### src/rtl/aes_ctr_incr_fsm.sv
// aes_ctr_incr_fsm: slice-serial counter incrementer for AES CTR/GCM.
//
// Adds a programmable step to a wide counter held in an external register
// file, one slice per cycle, LSB slice first. mode_i=0 increments the full
// counter; mode_i=1 is GCM inc32, where only the low 32 bits are touched and
// the carry out of bit 31 is reported on wrap_o.
//
// Ports:
//   clk_i            clock
//   rst_i            synchronous active-high reset
//   incr_i           increment request, accepted while ready_o=1
//   step_i           increment amount, added to slice 0 only
//   mode_i           0: full-width increment, 1: inc32
//   ready_o          idle and able to accept a request
//   incr_err_i       multi-rail encoding error on incr_i
//   mr_err_i         multi-rail error from the upstream controller
//   alert_o          FSM is in, or entering, the error state
//   ctr_slice_idx_o  index of the slice being read/written
//   ctr_slice_i      current value of the addressed slice
//   ctr_slice_o      updated value of the addressed slice (valid with ctr_we_o)
//   ctr_we_o         write enable for ctr_slice_o
//   done_o           one-cycle pulse after the final slice write
//   wrap_o           carry out of the last processed slice
//
// Build option: define AES_CTR_EARLY_EXIT_EN to stop as soon as the carry
// dies out (data-dependent latency, non-secret counters only). Without it
// every request takes a fixed number of write cycles.

module aes_ctr_incr_fsm #(
    parameter int unsigned CtrWidth  = 128,
    parameter int unsigned SliceSize = 16,
    localparam int unsigned NumSlices = CtrWidth / SliceSize,
    localparam int unsigned SliceIdxW = (NumSlices > 1) ? $clog2(NumSlices) : 1
) (
    input  logic                 clk_i,
    input  logic                 rst_i,
    input  logic                 incr_i,
    input  logic [SliceSize-1:0] step_i,
    input  logic                 mode_i,
    output logic                 ready_o,
    input  logic                 incr_err_i,
    input  logic                 mr_err_i,
    output logic                 alert_o,
    output logic [SliceIdxW-1:0] ctr_slice_idx_o,
    input  logic [SliceSize-1:0] ctr_slice_i,
    output logic [SliceSize-1:0] ctr_slice_o,
    output logic                 ctr_we_o,
    output logic                 done_o,
    output logic                 wrap_o
);

    // Elaboration-time parameter sanity checks.
    if ((CtrWidth % SliceSize) != 0) begin : gen_err_ctr_width
        $error("CtrWidth must be a multiple of SliceSize");
    end
    if ((32 % SliceSize) != 0) begin : gen_err_slice_size
        $error("SliceSize must divide 32");
    end
    if (CtrWidth < 32) begin : gen_err_ctr_min
        $error("CtrWidth must be at least 32");
    end

    localparam logic [SliceIdxW-1:0] LastFull  = SliceIdxW'(NumSlices - 1);
    localparam logic [SliceIdxW-1:0] LastInc32 = SliceIdxW'(32 / SliceSize - 1);

    // Sparse encoding: pairwise Hamming distance >= 3, so a single upset cannot
    // turn one valid state into another; any other value is trapped to StError.
    typedef enum logic [5:0] {
        StIdle  = 6'b011101,
        StIncr  = 6'b100011,
        StError = 6'b111110
    } state_e;

    state_e                 state_q, state_d;
    logic [SliceIdxW-1:0]   idx_q, idx_d;
    logic                   carry_q, carry_d;
    logic [SliceSize-1:0]   step_q, step_d;
    logic                   mode_q, mode_d;
    logic                   done_q, done_d;
    logic                   wrap_q, wrap_d;

    logic                   err_in;
    logic [SliceIdxW-1:0]   last_idx;
    logic                   last_slice;
    logic                   finish;
    logic [SliceSize-1:0]   addend;
    logic [SliceSize:0]     sum;
    logic                   ready;
    logic                   we;

    assign err_in     = incr_err_i | mr_err_i;
    assign last_idx   = mode_q ? LastInc32 : LastFull;
    assign last_slice = (idx_q == last_idx);

    // The step only enters slice 0; higher slices only propagate the carry.
    assign addend = (idx_q == '0) ? step_q : SliceSize'(carry_q);
    assign sum    = {1'b0, ctr_slice_i} + {1'b0, addend};

`ifdef AES_CTR_EARLY_EXIT_EN
    // Once the carry dies out the higher slices cannot change.
    assign finish = last_slice | ~sum[SliceSize];
`else
    assign finish = last_slice;
`endif

    always_comb begin
        state_d = state_q;
        idx_d   = idx_q;
        carry_d = carry_q;
        step_d  = step_q;
        mode_d  = mode_q;
        done_d  = 1'b0;
        wrap_d  = wrap_q;
        ready   = 1'b0;
        we      = 1'b0;

        case (state_q)
            StIdle: begin
                ready = 1'b1;
                if (incr_i) begin
                    step_d  = step_i;
                    mode_d  = mode_i;
                    idx_d   = '0;
                    carry_d = 1'b0;
                    wrap_d  = 1'b0;
                    state_d = StIncr;
                end
            end
            StIncr: begin
                we      = 1'b1;
                carry_d = sum[SliceSize];
                idx_d   = idx_q + SliceIdxW'(1);
                if (finish) begin
                    // On an early exit the final carry is 0 by construction.
                    state_d = StIdle;
                    idx_d   = '0;
                    done_d  = 1'b1;
                    wrap_d  = sum[SliceSize];
                end
            end
            StError: begin
                state_d = StError;
            end
            default: begin
                state_d = StError;
            end
        endcase

        // Error inputs override everything, including a same-cycle request.
        if (err_in) begin
            state_d = StError;
            idx_d   = idx_q;
            carry_d = carry_q;
            step_d  = step_q;
            mode_d  = mode_q;
            done_d  = 1'b0;
            wrap_d  = wrap_q;
            ready   = 1'b0;
            we      = 1'b0;
        end
    end

    always_ff @(posedge clk_i) begin
        if (rst_i) begin
            state_q <= StIdle;
            idx_q   <= '0;
            carry_q <= 1'b0;
            step_q  <= '0;
            mode_q  <= 1'b0;
            done_q  <= 1'b0;
            wrap_q  <= 1'b0;
        end else begin
            state_q <= state_d;
            idx_q   <= idx_d;
            carry_q <= carry_d;
            step_q  <= step_d;
            mode_q  <= mode_d;
            done_q  <= done_d;
            wrap_q  <= wrap_d;
        end
    end

    assign ready_o         = ready;
    assign ctr_we_o        = we;
    assign ctr_slice_idx_o = idx_q;
    assign ctr_slice_o     = sum[SliceSize-1:0];
    assign done_o          = done_q;
    assign wrap_o          = wrap_q;
    assign alert_o         = (state_q == StError) || (state_d == StError);

    ast_valid_state: assert property (@(posedge clk_i) disable iff (rst_i)
        !alert_o |-> (state_q == StIdle || state_q == StIncr));

endmodule

### config.mk
export PLATFORM = ihp-sg13g2
export DESIGN_NAME = aes_ctr_incr_fsm
export DESIGN_NICKNAME = d
export VERILOG_FILES = /design/src/rtl/aes_ctr_incr_fsm.sv
export SDC_FILE = /design/constraint.sdc
export NUM_CORES = 1
export LEC_CHECK = 0
export BUFFER_PORTS_ARGS = -buffer_cell sg13g2_buf_1
export CORE_ASPECT_RATIO = 0.6
export CORE_MARGIN = 20
export CORE_UTILIZATION = 34
export CTS_BUF_LIST = sg13g2_buf_2
export DETAILED_ROUTE_END_ITERATION = 8
export SLEW_MARGIN = 20
export SYNTH_ARGS = -nofsm -noshare
export SYNTH_HDL_FRONTEND = slang
export SYNTH_SLANG_ARGS = --single-unit
### constraint.sdc
create_clock -name clk_i -period 2.6 [get_ports clk_i]
set_clock_uncertainty 0.1 [all_clocks]
set_input_delay 0.52 -clock clk_i [delete_from_list [all_inputs] [get_ports clk_i]]
set_output_delay 0.52 -clock clk_i [all_outputs]
set_load 0.005 [all_outputs]
### ihp-sg13g2_excerpts/config.mk
# Excerpt of ihp-sg13g2/config.mk
# A value set with ?= is a default, which the design's own settings replace.
export DONT_USE_CELLS += \
sg13g2_lgcp_1 \
sg13g2_sighold \
sg13g2_slgcp_1 \
sg13g2_dfrbp_2
export IO_PLACER_V ?= Metal2
export IO_PLACER_H ?= Metal3
export CORE_MARGIN ?= 17.5
export PLACE_DENSITY ?= 0.65
export MIN_ROUTING_LAYER    ?= Metal2
export MAX_ROUTING_LAYER    ?= Metal5
### ihp-sg13g2_excerpts/tech.lef
# Excerpt of ihp-sg13g2/lef/sg13g2_tech.lef
LAYER Metal1
  TYPE ROUTING ;
  DIRECTION HORIZONTAL ;
  PITCH 0.42 ;
  WIDTH 0.16 ;
END Metal1
LAYER Metal2
  TYPE ROUTING ;
  DIRECTION VERTICAL ;
  PITCH 0.48 ;
  WIDTH 0.20 ;
END Metal2
LAYER Metal3
  TYPE ROUTING ;
  DIRECTION HORIZONTAL ;
  PITCH 0.42 ;
  WIDTH 0.20 ;
END Metal3
LAYER Metal4
  TYPE ROUTING ;
  DIRECTION VERTICAL ;
  PITCH 0.48 ;
  WIDTH 0.20 ;
END Metal4
LAYER Metal5
  TYPE ROUTING ;
  DIRECTION HORIZONTAL ;
  PITCH 0.42 ;
  WIDTH 0.20 ;
END Metal5
# Excerpt of ihp-sg13g2/lef/sg13g2_stdcell.lef
SITE CoreSite
  CLASS CORE ;
  SIZE 0.48 BY 3.78 ;
END CoreSite
### ihp-sg13g2_excerpts/setRC.tcl
# Excerpt of ihp-sg13g2/setRC.tcl
# Resistance in kohm and capacitance in pF, per um of wire. Final timing uses extracted values instead.
set_layer_rc -layer Metal2 -resistance 2.53519E-03 -capacitance 1.69121E-04
set_layer_rc -layer Metal3 -resistance 1.54329E-03 -capacitance 1.82832E-04
set_layer_rc -layer Metal4 -resistance 6.31424E-04 -capacitance 1.66454E-04
set_layer_rc -layer Metal5 -resistance 6.84051E-04 -capacitance 8.57431E-05
set_wire_rc -signal -resistance 2.07259E-03 -capacitance 1.73072E-04
set_wire_rc -clock -resistance 2.48603E-03 -capacitance 1.44812E-04
### ihp-sg13g2_excerpts/cells.lib
/* Excerpt of the cell library that the flow read, with its values unchanged. Cells: for some kinds
   of gate, the type with the most instances after synthesis. Some cells of the worst setup path
   after layout are included. Some of that path's arcs have their delay table, with only the index
   points near the path's slews and loads. Where several tables fit an arc's edges, the slowest sets
   its delay; tables that set no delay on this path are left out. Everything else is left out. */
/* ihp-sg13g2/lib/sg13g2_stdcell_typ_1p20V_25C.lib */
library (sg13g2_stdcell_typ_1p20V_25C) {
  delay_model : table_lookup;
  capacitive_load_unit (1,pf);
  leakage_power_unit : "1pW";
  time_unit : "1ns";
  voltage_unit : "1V";
  input_threshold_pct_fall : 50;
  input_threshold_pct_rise : 50;
  nom_temperature : 25;
  nom_voltage : 1.2;
  output_threshold_pct_fall : 50;
  output_threshold_pct_rise : 50;
  slew_lower_threshold_pct_fall : 20;
  slew_lower_threshold_pct_rise : 20;
  slew_upper_threshold_pct_fall : 80;
  slew_upper_threshold_pct_rise : 80;
  operating_conditions (sg13g2_stdcell_typ_1p20V_25C) {
    process : 1;
    temperature : 25;
    voltage : 1.2;
  }
  lu_table_template (TIMING_DELAY_7x7ds1) {
    variable_1 : input_net_transition;
    variable_2 : total_output_net_capacitance;
  }
  cell (sg13g2_a21oi_1) {
    area : 9.072;
    cell_leakage_power : 114.477;
    pin (Y) {
      direction : "output";
      function : "!((A1*A2)+B1)";
    }
    pin (A1) {
      direction : "input";
      capacitance : 0.00301392;
    }
    pin (A2) {
      direction : "input";
      capacitance : 0.00304949;
    }
    pin (B1) {
      direction : "input";
      capacitance : 0.00287829;
    }
  }
  cell (sg13g2_a22oi_1) {
    area : 10.8486;
    pin (Y) {
      direction : "output";
      function : "!((A1*A2)+(B1*B2))";
      timing () {
        related_pin : "B2";
        timing_sense : negative_unate;
        timing_type : combinational;
        when : "(A1 * !A2)";
        cell_fall (TIMING_DELAY_7x7ds1) {
          index_1 ("0.0186, 0.0966");
          index_2 ("0.001, 0.0234, 0.039");
          values ( \
            "0.0346027, 0.128508, 0.192537", \
            "0.0598503, 0.170419, 0.23514" \
          );
        }
      }
    }
    pin (A1) {
      direction : "input";
      capacitance : 0.00310361;
    }
    pin (A2) {
      direction : "input";
      capacitance : 0.00309569;
    }
    pin (B1) {
      direction : "input";
      capacitance : 0.00303787;
    }
    pin (B2) {
      direction : "input";
      capacitance : 0.00301539;
    }
  }
  cell (sg13g2_buf_2) {
    area : 9.072;
    pin (X) {
      direction : "output";
      function : "A";
      timing () {
        related_pin : "A";
        timing_sense : positive_unate;
        timing_type : combinational;
        cell_fall (TIMING_DELAY_7x7ds1) {
          index_1 ("0.0186, 0.0966, 0.174, 0.3294");
          index_2 ("0.001, 0.0468");
          values ( \
            "0.0610477, 0.122568", \
            "0.0973287, 0.160149", \
            "0.121182, 0.185907", \
            "0.154834, 0.224317" \
          );
        }
      }
    }
    pin (A) {
      direction : "input";
      capacitance : 0.00261926;
    }
  }
  cell (sg13g2_nand2_1) {
    area : 7.2576;
    cell_leakage_power : 81.2456;
    pin (Y) {
      direction : "output";
      function : "!(A*B)";
    }
    pin (A) {
      direction : "input";
      capacitance : 0.00288593;
    }
    pin (B) {
      direction : "input";
      capacitance : 0.00297812;
    }
  }
  cell (sg13g2_nand2b_1) {
    area : 9.072;
    pin (Y) {
      direction : "output";
      function : "!(!A_N*B)";
      timing () {
        related_pin : "A_N";
        timing_sense : positive_unate;
        timing_type : combinational;
        cell_fall (TIMING_DELAY_7x7ds1) {
          index_1 ("0.0186, 0.0966");
          index_2 ("0.001, 0.0234, 0.039");
          values ( \
            "0.0626503, 0.158686, 0.222765", \
            "0.0948581, 0.191487, 0.25572" \
          );
        }
      }
    }
    pin (A_N) {
      direction : "input";
      capacitance : 0.00224218;
    }
    pin (B) {
      direction : "input";
      capacitance : 0.00302537;
    }
  }
  cell (sg13g2_nor2_1) {
    area : 7.2576;
    cell_leakage_power : 82.9235;
    pin (Y) {
      direction : "output";
      function : "!(A+B)";
    }
    pin (A) {
      direction : "input";
      capacitance : 0.00304068;
    }
    pin (B) {
      direction : "input";
      capacitance : 0.00291906;
    }
  }
  cell (sg13g2_nor4_2) {
    area : 21.7728;
    pin (Y) {
      direction : "output";
      function : "!(A+B+C+D)";
      timing () {
        related_pin : "A";
        timing_sense : negative_unate;
        timing_type : combinational;
        cell_rise (TIMING_DELAY_7x7ds1) {
          index_1 ("0.0186, 0.0966");
          index_2 ("0.001, 0.0468");
          values ( \
            "0.111204, 0.386114", \
            "0.13666, 0.41212" \
          );
        }
      }
    }
    pin (A) {
      direction : "input";
      capacitance : 0.00575888;
    }
    pin (B) {
      direction : "input";
      capacitance : 0.00571716;
    }
    pin (C) {
      direction : "input";
      capacitance : 0.00567206;
    }
    pin (D) {
      direction : "input";
      capacitance : 0.00553397;
    }
  }
  cell (sg13g2_or3_1) {
    area : 12.7008;
    pin (X) {
      direction : "output";
      function : "(A+B+C)";
      timing () {
        related_pin : "B";
        timing_sense : positive_unate;
        timing_type : combinational;
        cell_rise (TIMING_DELAY_7x7ds1) {
          index_1 ("0.0966, 0.174, 0.3294");
          index_2 ("0.001, 0.0234");
          values ( \
            "0.100845, 0.168181", \
            "0.126526, 0.195142", \
            "0.163857, 0.234807" \
          );
        }
      }
    }
    pin (A) {
      direction : "input";
      capacitance : 0.00259423;
    }
    pin (B) {
      direction : "input";
      capacitance : 0.00252763;
    }
    pin (C) {
      direction : "input";
      capacitance : 0.00240308;
    }
  }
  cell (sg13g2_xnor2_1) {
    area : 14.5152;
    pin (Y) {
      direction : "output";
      function : "!(A^B)";
      timing () {
        related_pin : "B";
        timing_sense : positive_unate;
        timing_type : combinational;
        when : "A";
        cell_fall (TIMING_DELAY_7x7ds1) {
          index_1 ("0.0186, 0.0966, 0.174");
          index_2 ("0.001, 0.0234, 0.039");
          values ( \
            "0.0719399, 0.16319, 0.226812", \
            "0.103958, 0.197621, 0.261463", \
            "0.124748, 0.219568, 0.283388" \
          );
        }
      }
    }
    pin (A) {
      direction : "input";
      capacitance : 0.00562179;
    }
    pin (B) {
      direction : "input";
      capacitance : 0.00508831;
    }
  }
}
# [Use of the excerpt's cells after synthesis]
[synth_cells_by_type] cell_type="nand2_1" count=66 total_area_um2=479.0
[synth_cells_by_type] cell_type="nor2_1" count=36 total_area_um2=261.3
[synth_cells_by_type] cell_type="a21oi_1" count=32 total_area_um2=290.3
[synth_cells_by_type] cell_type="xnor2_1" count=22 total_area_um2=319.3
[synth_cells_by_type] cell_type="a22oi_1" count=12 total_area_um2=130.2
[synth_cells_by_type] cell_type="nand2b_1" count=4 total_area_um2=36.3
[synth_cells_by_type] cell_type="or3_1" count=3 total_area_um2=38.1
[synth_cells_by_type] cell_type="nor4_2" count=1 total_area_um2=21.8
[synth_cells_by_type] cell_type="buf_2" count=1 total_area_um2=9.1
[synth_cells_by_type] cell_type="other types (19)" count=161 total_area_um2=2580.1
[synth_cells_by_type] cell_type="all cells" count=338 total_area_um2=4165.4

# [Cell delays on the worst setup path of the routed design]
# Loads are pin plus wire capacitance. Wire resistance can move a delay away from a plain table lookup.
[layout_path_start] path_kind="input to output" port_arrival_ns=0.5200
[layout_arcs] cell_type="buf_4" pins="A->X" edge_in_out="rise->rise" input_wire_delay_ns=0.0001 input_slew_ns=0.0001 fanout=5 output_load_pF=0.0272 cell_delay_ns=0.0821 out_arrival_ns=0.6021
[layout_arcs] cell_type="a21oi_2" pins="A2->Y" edge_in_out="rise->fall" input_wire_delay_ns=0.0006 input_slew_ns=0.0418 fanout=1 output_load_pF=0.0035 cell_delay_ns=0.0544 out_arrival_ns=0.6571
[layout_arcs] cell_type="nand2b_1" pins="A_N->Y" edge_in_out="fall->fall" input_wire_delay_ns=0.0000 input_slew_ns=0.0457 fanout=1 output_load_pF=0.0068 cell_delay_ns=0.0987 out_arrival_ns=0.7558
[layout_arcs] cell_type="a221oi_1" pins="B2->Y" edge_in_out="fall->rise" input_wire_delay_ns=0.0001 input_slew_ns=0.0545 fanout=3 output_load_pF=0.0139 cell_delay_ns=0.2359 out_arrival_ns=0.9918
[layout_arcs] cell_type="and3_1" pins="C->X" edge_in_out="rise->rise" input_wire_delay_ns=0.0003 input_slew_ns=0.2323 fanout=1 output_load_pF=0.0042 cell_delay_ns=0.1759 out_arrival_ns=1.1680
[layout_arcs] cell_type="a221oi_1" pins="B2->Y" edge_in_out="rise->fall" input_wire_delay_ns=0.0000 input_slew_ns=0.0390 fanout=2 output_load_pF=0.0104 cell_delay_ns=0.0984 out_arrival_ns=1.2664
[layout_arcs] cell_type="buf_2" pins="A->X" edge_in_out="fall->fall" input_wire_delay_ns=0.0001 input_slew_ns=0.1095 fanout=2 output_load_pF=0.0108 cell_delay_ns=0.1148 out_arrival_ns=1.3812
[layout_arcs] cell_type="nor4_2" pins="A->Y" edge_in_out="fall->rise" input_wire_delay_ns=0.0001 input_slew_ns=0.0318 fanout=2 output_load_pF=0.0156 cell_delay_ns=0.2028 out_arrival_ns=1.5841
[layout_arcs] cell_type="or3_1" pins="B->X" edge_in_out="rise->rise" input_wire_delay_ns=0.0003 input_slew_ns=0.1869 fanout=2 output_load_pF=0.0098 cell_delay_ns=0.1565 out_arrival_ns=1.7410
[layout_arcs] cell_type="buf_1" pins="A->X" edge_in_out="rise->rise" input_wire_delay_ns=0.0002 input_slew_ns=0.0528 fanout=1 output_load_pF=0.0040 cell_delay_ns=0.0732 out_arrival_ns=1.8144
[layout_arcs] cell_type="a22oi_1" pins="B2->Y" edge_in_out="rise->fall" input_wire_delay_ns=0.0000 input_slew_ns=0.0274 fanout=2 output_load_pF=0.0067 cell_delay_ns=0.0616 out_arrival_ns=1.8760
[layout_arcs] cell_type="and2_1" pins="B->X" edge_in_out="fall->fall" input_wire_delay_ns=0.0000 input_slew_ns=0.0794 fanout=1 output_load_pF=0.0059 cell_delay_ns=0.1021 out_arrival_ns=1.9782
[layout_arcs] cell_type="a221oi_1" pins="B1->Y" edge_in_out="fall->rise" input_wire_delay_ns=0.0001 input_slew_ns=0.0302 fanout=1 output_load_pF=0.0060 cell_delay_ns=0.1446 out_arrival_ns=2.1228
[layout_arcs] cell_type="nand2_1" pins="A->Y" edge_in_out="rise->fall" input_wire_delay_ns=0.0001 input_slew_ns=0.1417 fanout=1 output_load_pF=0.0069 cell_delay_ns=0.0934 out_arrival_ns=2.2163
[layout_arcs] cell_type="xnor2_1" pins="B->Y" edge_in_out="fall->fall" input_wire_delay_ns=0.0001 input_slew_ns=0.0691 fanout=1 output_load_pF=0.0031 cell_delay_ns=0.1015 out_arrival_ns=2.3179
[layout_arcs] cell_type="buf_2" pins="A->X" edge_in_out="fall->fall" input_wire_delay_ns=0.0000 input_slew_ns=0.0446 fanout=1 output_load_pF=0.0078 cell_delay_ns=0.0823 out_arrival_ns=2.4002
[layout_path_end] arrival_ns=2.4003 required_time_ns=1.9800 path_slack_ns=-0.4203

==> implementation parameters <==
Parameter                              Value

Timing
  Count of endpoints failing setup in the final report ... 5
  Final hold viol count ... 0
  Shortest clock period the worst path allows after layout ... 3020 ps
  Fmax ... 331 MHz
  Transition at the pin with the smallest max-transition slack ... 306 ps
  Final clock period utilization by the worst path ... 1.16
  Setup repair after global routing missed its margin ... true
  Number of pins exceeding their max-slew limit in the final report ... 0
  Post-route setup slack ... -420 ps
  Worst relative slew slack ... 0.878
  Smallest hold slack ... 252 ps
  Pins over their fanout limit ... 0

Floorplanning
  Core Box Area ... 11300 um2
  Cell Rows ... 21
  Starting utilization of the core area ... 0.368
  Number of ports placed on the die boundary ... 62
  Number of well-tap cells placed ... 0
  Area of the die ... 23000 um2
  DIE HEIGHT ... 126 um
  Die width ... 183 um

CTS
  Clk slew on worst S/H paths ... 80 ps
  Skew-Pair Late Insertion Delay ... 210 ps
  TritonCTS sink count ... 26
  Depth of the CTS H-tree ... 2
  Root buffer cell ... buf_2
  TritonCTS Buffers ... 5
  Hold Buf Count CTS ... 0
  Number of buffers between clock root and the deepest sink ... 2
  Clock tree from TritonCTS ... built

Run status
  Status ... finished with violations
  Violations in the final reports ... negative setup slack

Critical path
  Slack of the worst reg-to-reg path ... 150 ps
  Endpoint type of the worst setup path ... output port
  Capture instance of the worst register-to-register path ... carry_q$_SDFFE_PP0P_
  CP Class ... in -> out
  Length in cells of the worst reg-to-reg path ... 15
  Crit path launch ... ctr_slice_i[6]
  Arrival time at the worst endpoint ... 2400 ps
  Worst path required time ... 1980 ps
  Start of the worst register-to-register path ... ctr_slice_idx_o[1]$_SDFFE_PP0P_
  Crit path max fanout ... 5
  Kind of launch point of the worst setup path ... input pin

Global routing
  Antenna violations before repair ... 0
  Final global-route overflow total ... 0
  Wire length of the first global-routing pass ... 17000 um
  Via count of the first global-routing pass ... 2897
  Pin count of the biggest net entering global routing ... 9
  GRT Util Overall ... 0.0620

Detailed routing
  Final routed DRC violation total ... 0
  DRT Wirelength ... 10800 um
  Per-cell routed wire length ... 21.6 um
  Starting DRT DRC Count ... 151
  Drt pass-1 iters ... 4
  Via-to-Cell Ratio ... 5.52
  Vias post-DR ... 2773
  Antenna Violating Nets Remaining ... 0

Run
  Max-cap violation count ... 0

Power and ir drop
  Internal power ... 0.632 mW
  Switching power summed over all nets ... 0.151 mW
  Fraction of power consumed by combinational cells ... 0.146
  Overall power after layout ... 0.784 mW
  Proportion of total power due to net switching ... 0.193
  Reported leakage power ... 373 nW
  Part of the total power dissipated in the clock network ... 0.161
  Power Density ... 141 nW/um2
  Worst vdd rail ir drop ... 4.17 mV
  Proportion of power drawn by flip-flops and latches ... 0.693

Synthesis
  Synth warn ... 1
  Avg Synthesized Cell Area ... 12.3 um2
  Top cell type by total area after synthesis ... dfrbpq_1
  Total standard cell area after synthesis ... 4170 um2
  Number of library cell types mapped by synthesis ... 28
  Post-Syn Instances ... 338
  Portion of synthesized cell area occupied by the leading cell type ... 0.306
  Count of state elements after synthesis ... 26
  Area contributors post-synth ... dfrbpq_1 31%, nand2_1 11%, xnor2_1 7.7%, a21oi_1 7.0%, o21ai_1 6.3%
  Sequential cell area fraction in the yosys report ... 0.306

Hold path
  Startpoint of the tightest hold check path ... mode_q$_SDFFE_PP0P_
  Terminating pin of the worst hold path ... mode_q$_SDFFE_PP0P_
  Cell depth of the worst min-delay path ... 2
  Type of the worst min-delay path ... reg -> reg

Cells and area
  Final antenna diode count ... 0
  Fraction of final layout cells with drive strength greater than 1 ... 0.0797
  Final instance area ... 5550 um2
  Area added between synthesis and finish ... 33.3%
  Final layout net count ... 540
  Final cell utilization of the core ... 0.491

Placement
  Post-detailed-placement half-perimeter wirelength ... 9000 um
  Pre-CTS setup slack ... -508 ps
  Port Buffers ... 61
  Dpl cell area ... 5230 um2
  Final GP Congestion ... 0.521
-- critical path: stages --
cell      delay [ps]
buf_4             80
a21oi_2           50
nand2b_1         100
a221oi_1         240
and3_1           180
a221oi_1         100
buf_2            110
nor4_2           200
or3_1            160
buf_1             70
a22oi_1           60
and2_1           100
a221oi_1         140
nand2_1           90
xnor2_1          100
buf_2             80
-- layout make-up --
type / instances / area [um2]
fill: 737 / 5760
timing repair buffer: 145 / 1170
inverter: 16 / 87.1
tie: 26 / 189
clock inverter: 2 / 10.9
sequential: 26 / 1280
clock buffer: 5 / 45.4
multi-input combinational: 282 / 2770
-- flip-flops by register name, summed over array words and instances, names as in the netlist --
signal	count
done_o	1
ctr_slice_idx_o	3
step_q	16
mode_q	1
state_q	3
wrap_o	1
carry_q	1
-- power by group through the flow --
stage / Clock (mW) / Sequential [mW] / Combinational, mW
finish: 0.127 / 0.543 / 0.114
global route: 0.140 / 0.542 / 0.129
CTS: 0.130 / 0.542 / 0.108
detailed placement: 0 / 0.555 / 0.105
global placement: 0 / 0.555 / 0.102
floorplan: 0 / 0.554 / 0.0520
-- layer usage --
metal | vias up | GRT usage | wire length (um)
Metal5 | - | 0 | 0
Metal4 | 0 | 0 | 412
Metal3 | 80 | 0.113 | 5320
Metal2 | 1200 | 0.137 | 5110
Metal1 | 1493 | - | -
-- cell families (layout without fill, tap and decap cells) --
group,Yosys count,after routing,synth area share
AO/OA/AOI/OAI,86,86,0.209
flip-flops,26,26,0.306
other,1,26,0.00174
XOR/XNOR,27,27,0.0941
multiplexers,1,1,0.00436
AND/OR/NAND/NOR,168,168,0.342
buffers and inverters,29,168,0.0440
-- repair_timing --
action,4_1_cts,5_1_grt
setup buffers,5,8
pin swaps,23,26
endpoints found under the setup margin,5,8
resized for setup,15,23
-- cell usage after synthesis, drive strengths merged --
master	n
inv	16
nor4	7
a21oi	32
mux2	1
nand2b	4
nand2	66
o21ai	29
xor2	5
dfrbpq	26
nand3	4
nand3b	2
a22oi	12
nor2	36
and2	11
tiehi	1
and4	3
a21o	2
or2	4
nor2b	5
nor3	18
buf	13
and3	5
or3	3
xnor2	22
a221oi	11
-- worst max path at each step --
stage          depth (start not counted)              end  slack (ps)
3_3_place_gp                          15  ctr_slice_o[14]        -410
3_5_place_dp                          15  ctr_slice_o[14]        -510
5_1_grt                               15  ctr_slice_o[14]        -580
4_1_cts                               16  ctr_slice_o[14]        -370
6_report                              16  ctr_slice_o[14]        -420
2_1_floorplan                         12  ctr_slice_o[14]        -140
-- layout by cell type, fill, tap and decap left out, drive strengths merged --
cell type,Yosys,routed
xnor2,22,22
and2,11,11
nor3,18,18
nor2b,5,5
nor2,36,36
tiehi,1,26
nor4,7,7
nand2,66,66
o21ai,29,29
or2,4,4
nand3,4,4
a21o,2,2
and4,3,3
inv,16,18
xor2,5,5
buf,13,150
a22oi,12,12
nand3b,2,2
or3,3,3
a221oi,11,11
a21oi,32,32
and3,5,5
dfrbpq,26,26
mux2,1,1
nand2b,4,4
-- through the flow --
| step | std cells | setup TNS, ps |
|---|---|---|
| after floorplan | 363 | -139 |
| after global placement | 484 | -1720 |
| after detailed placement | 484 | -2050 |
| after CTS | 496 | -1270 |
| after global routing | 502 | -2260 |
| final | 502 | -1400 |
Power figures use the tool's default switching activity.
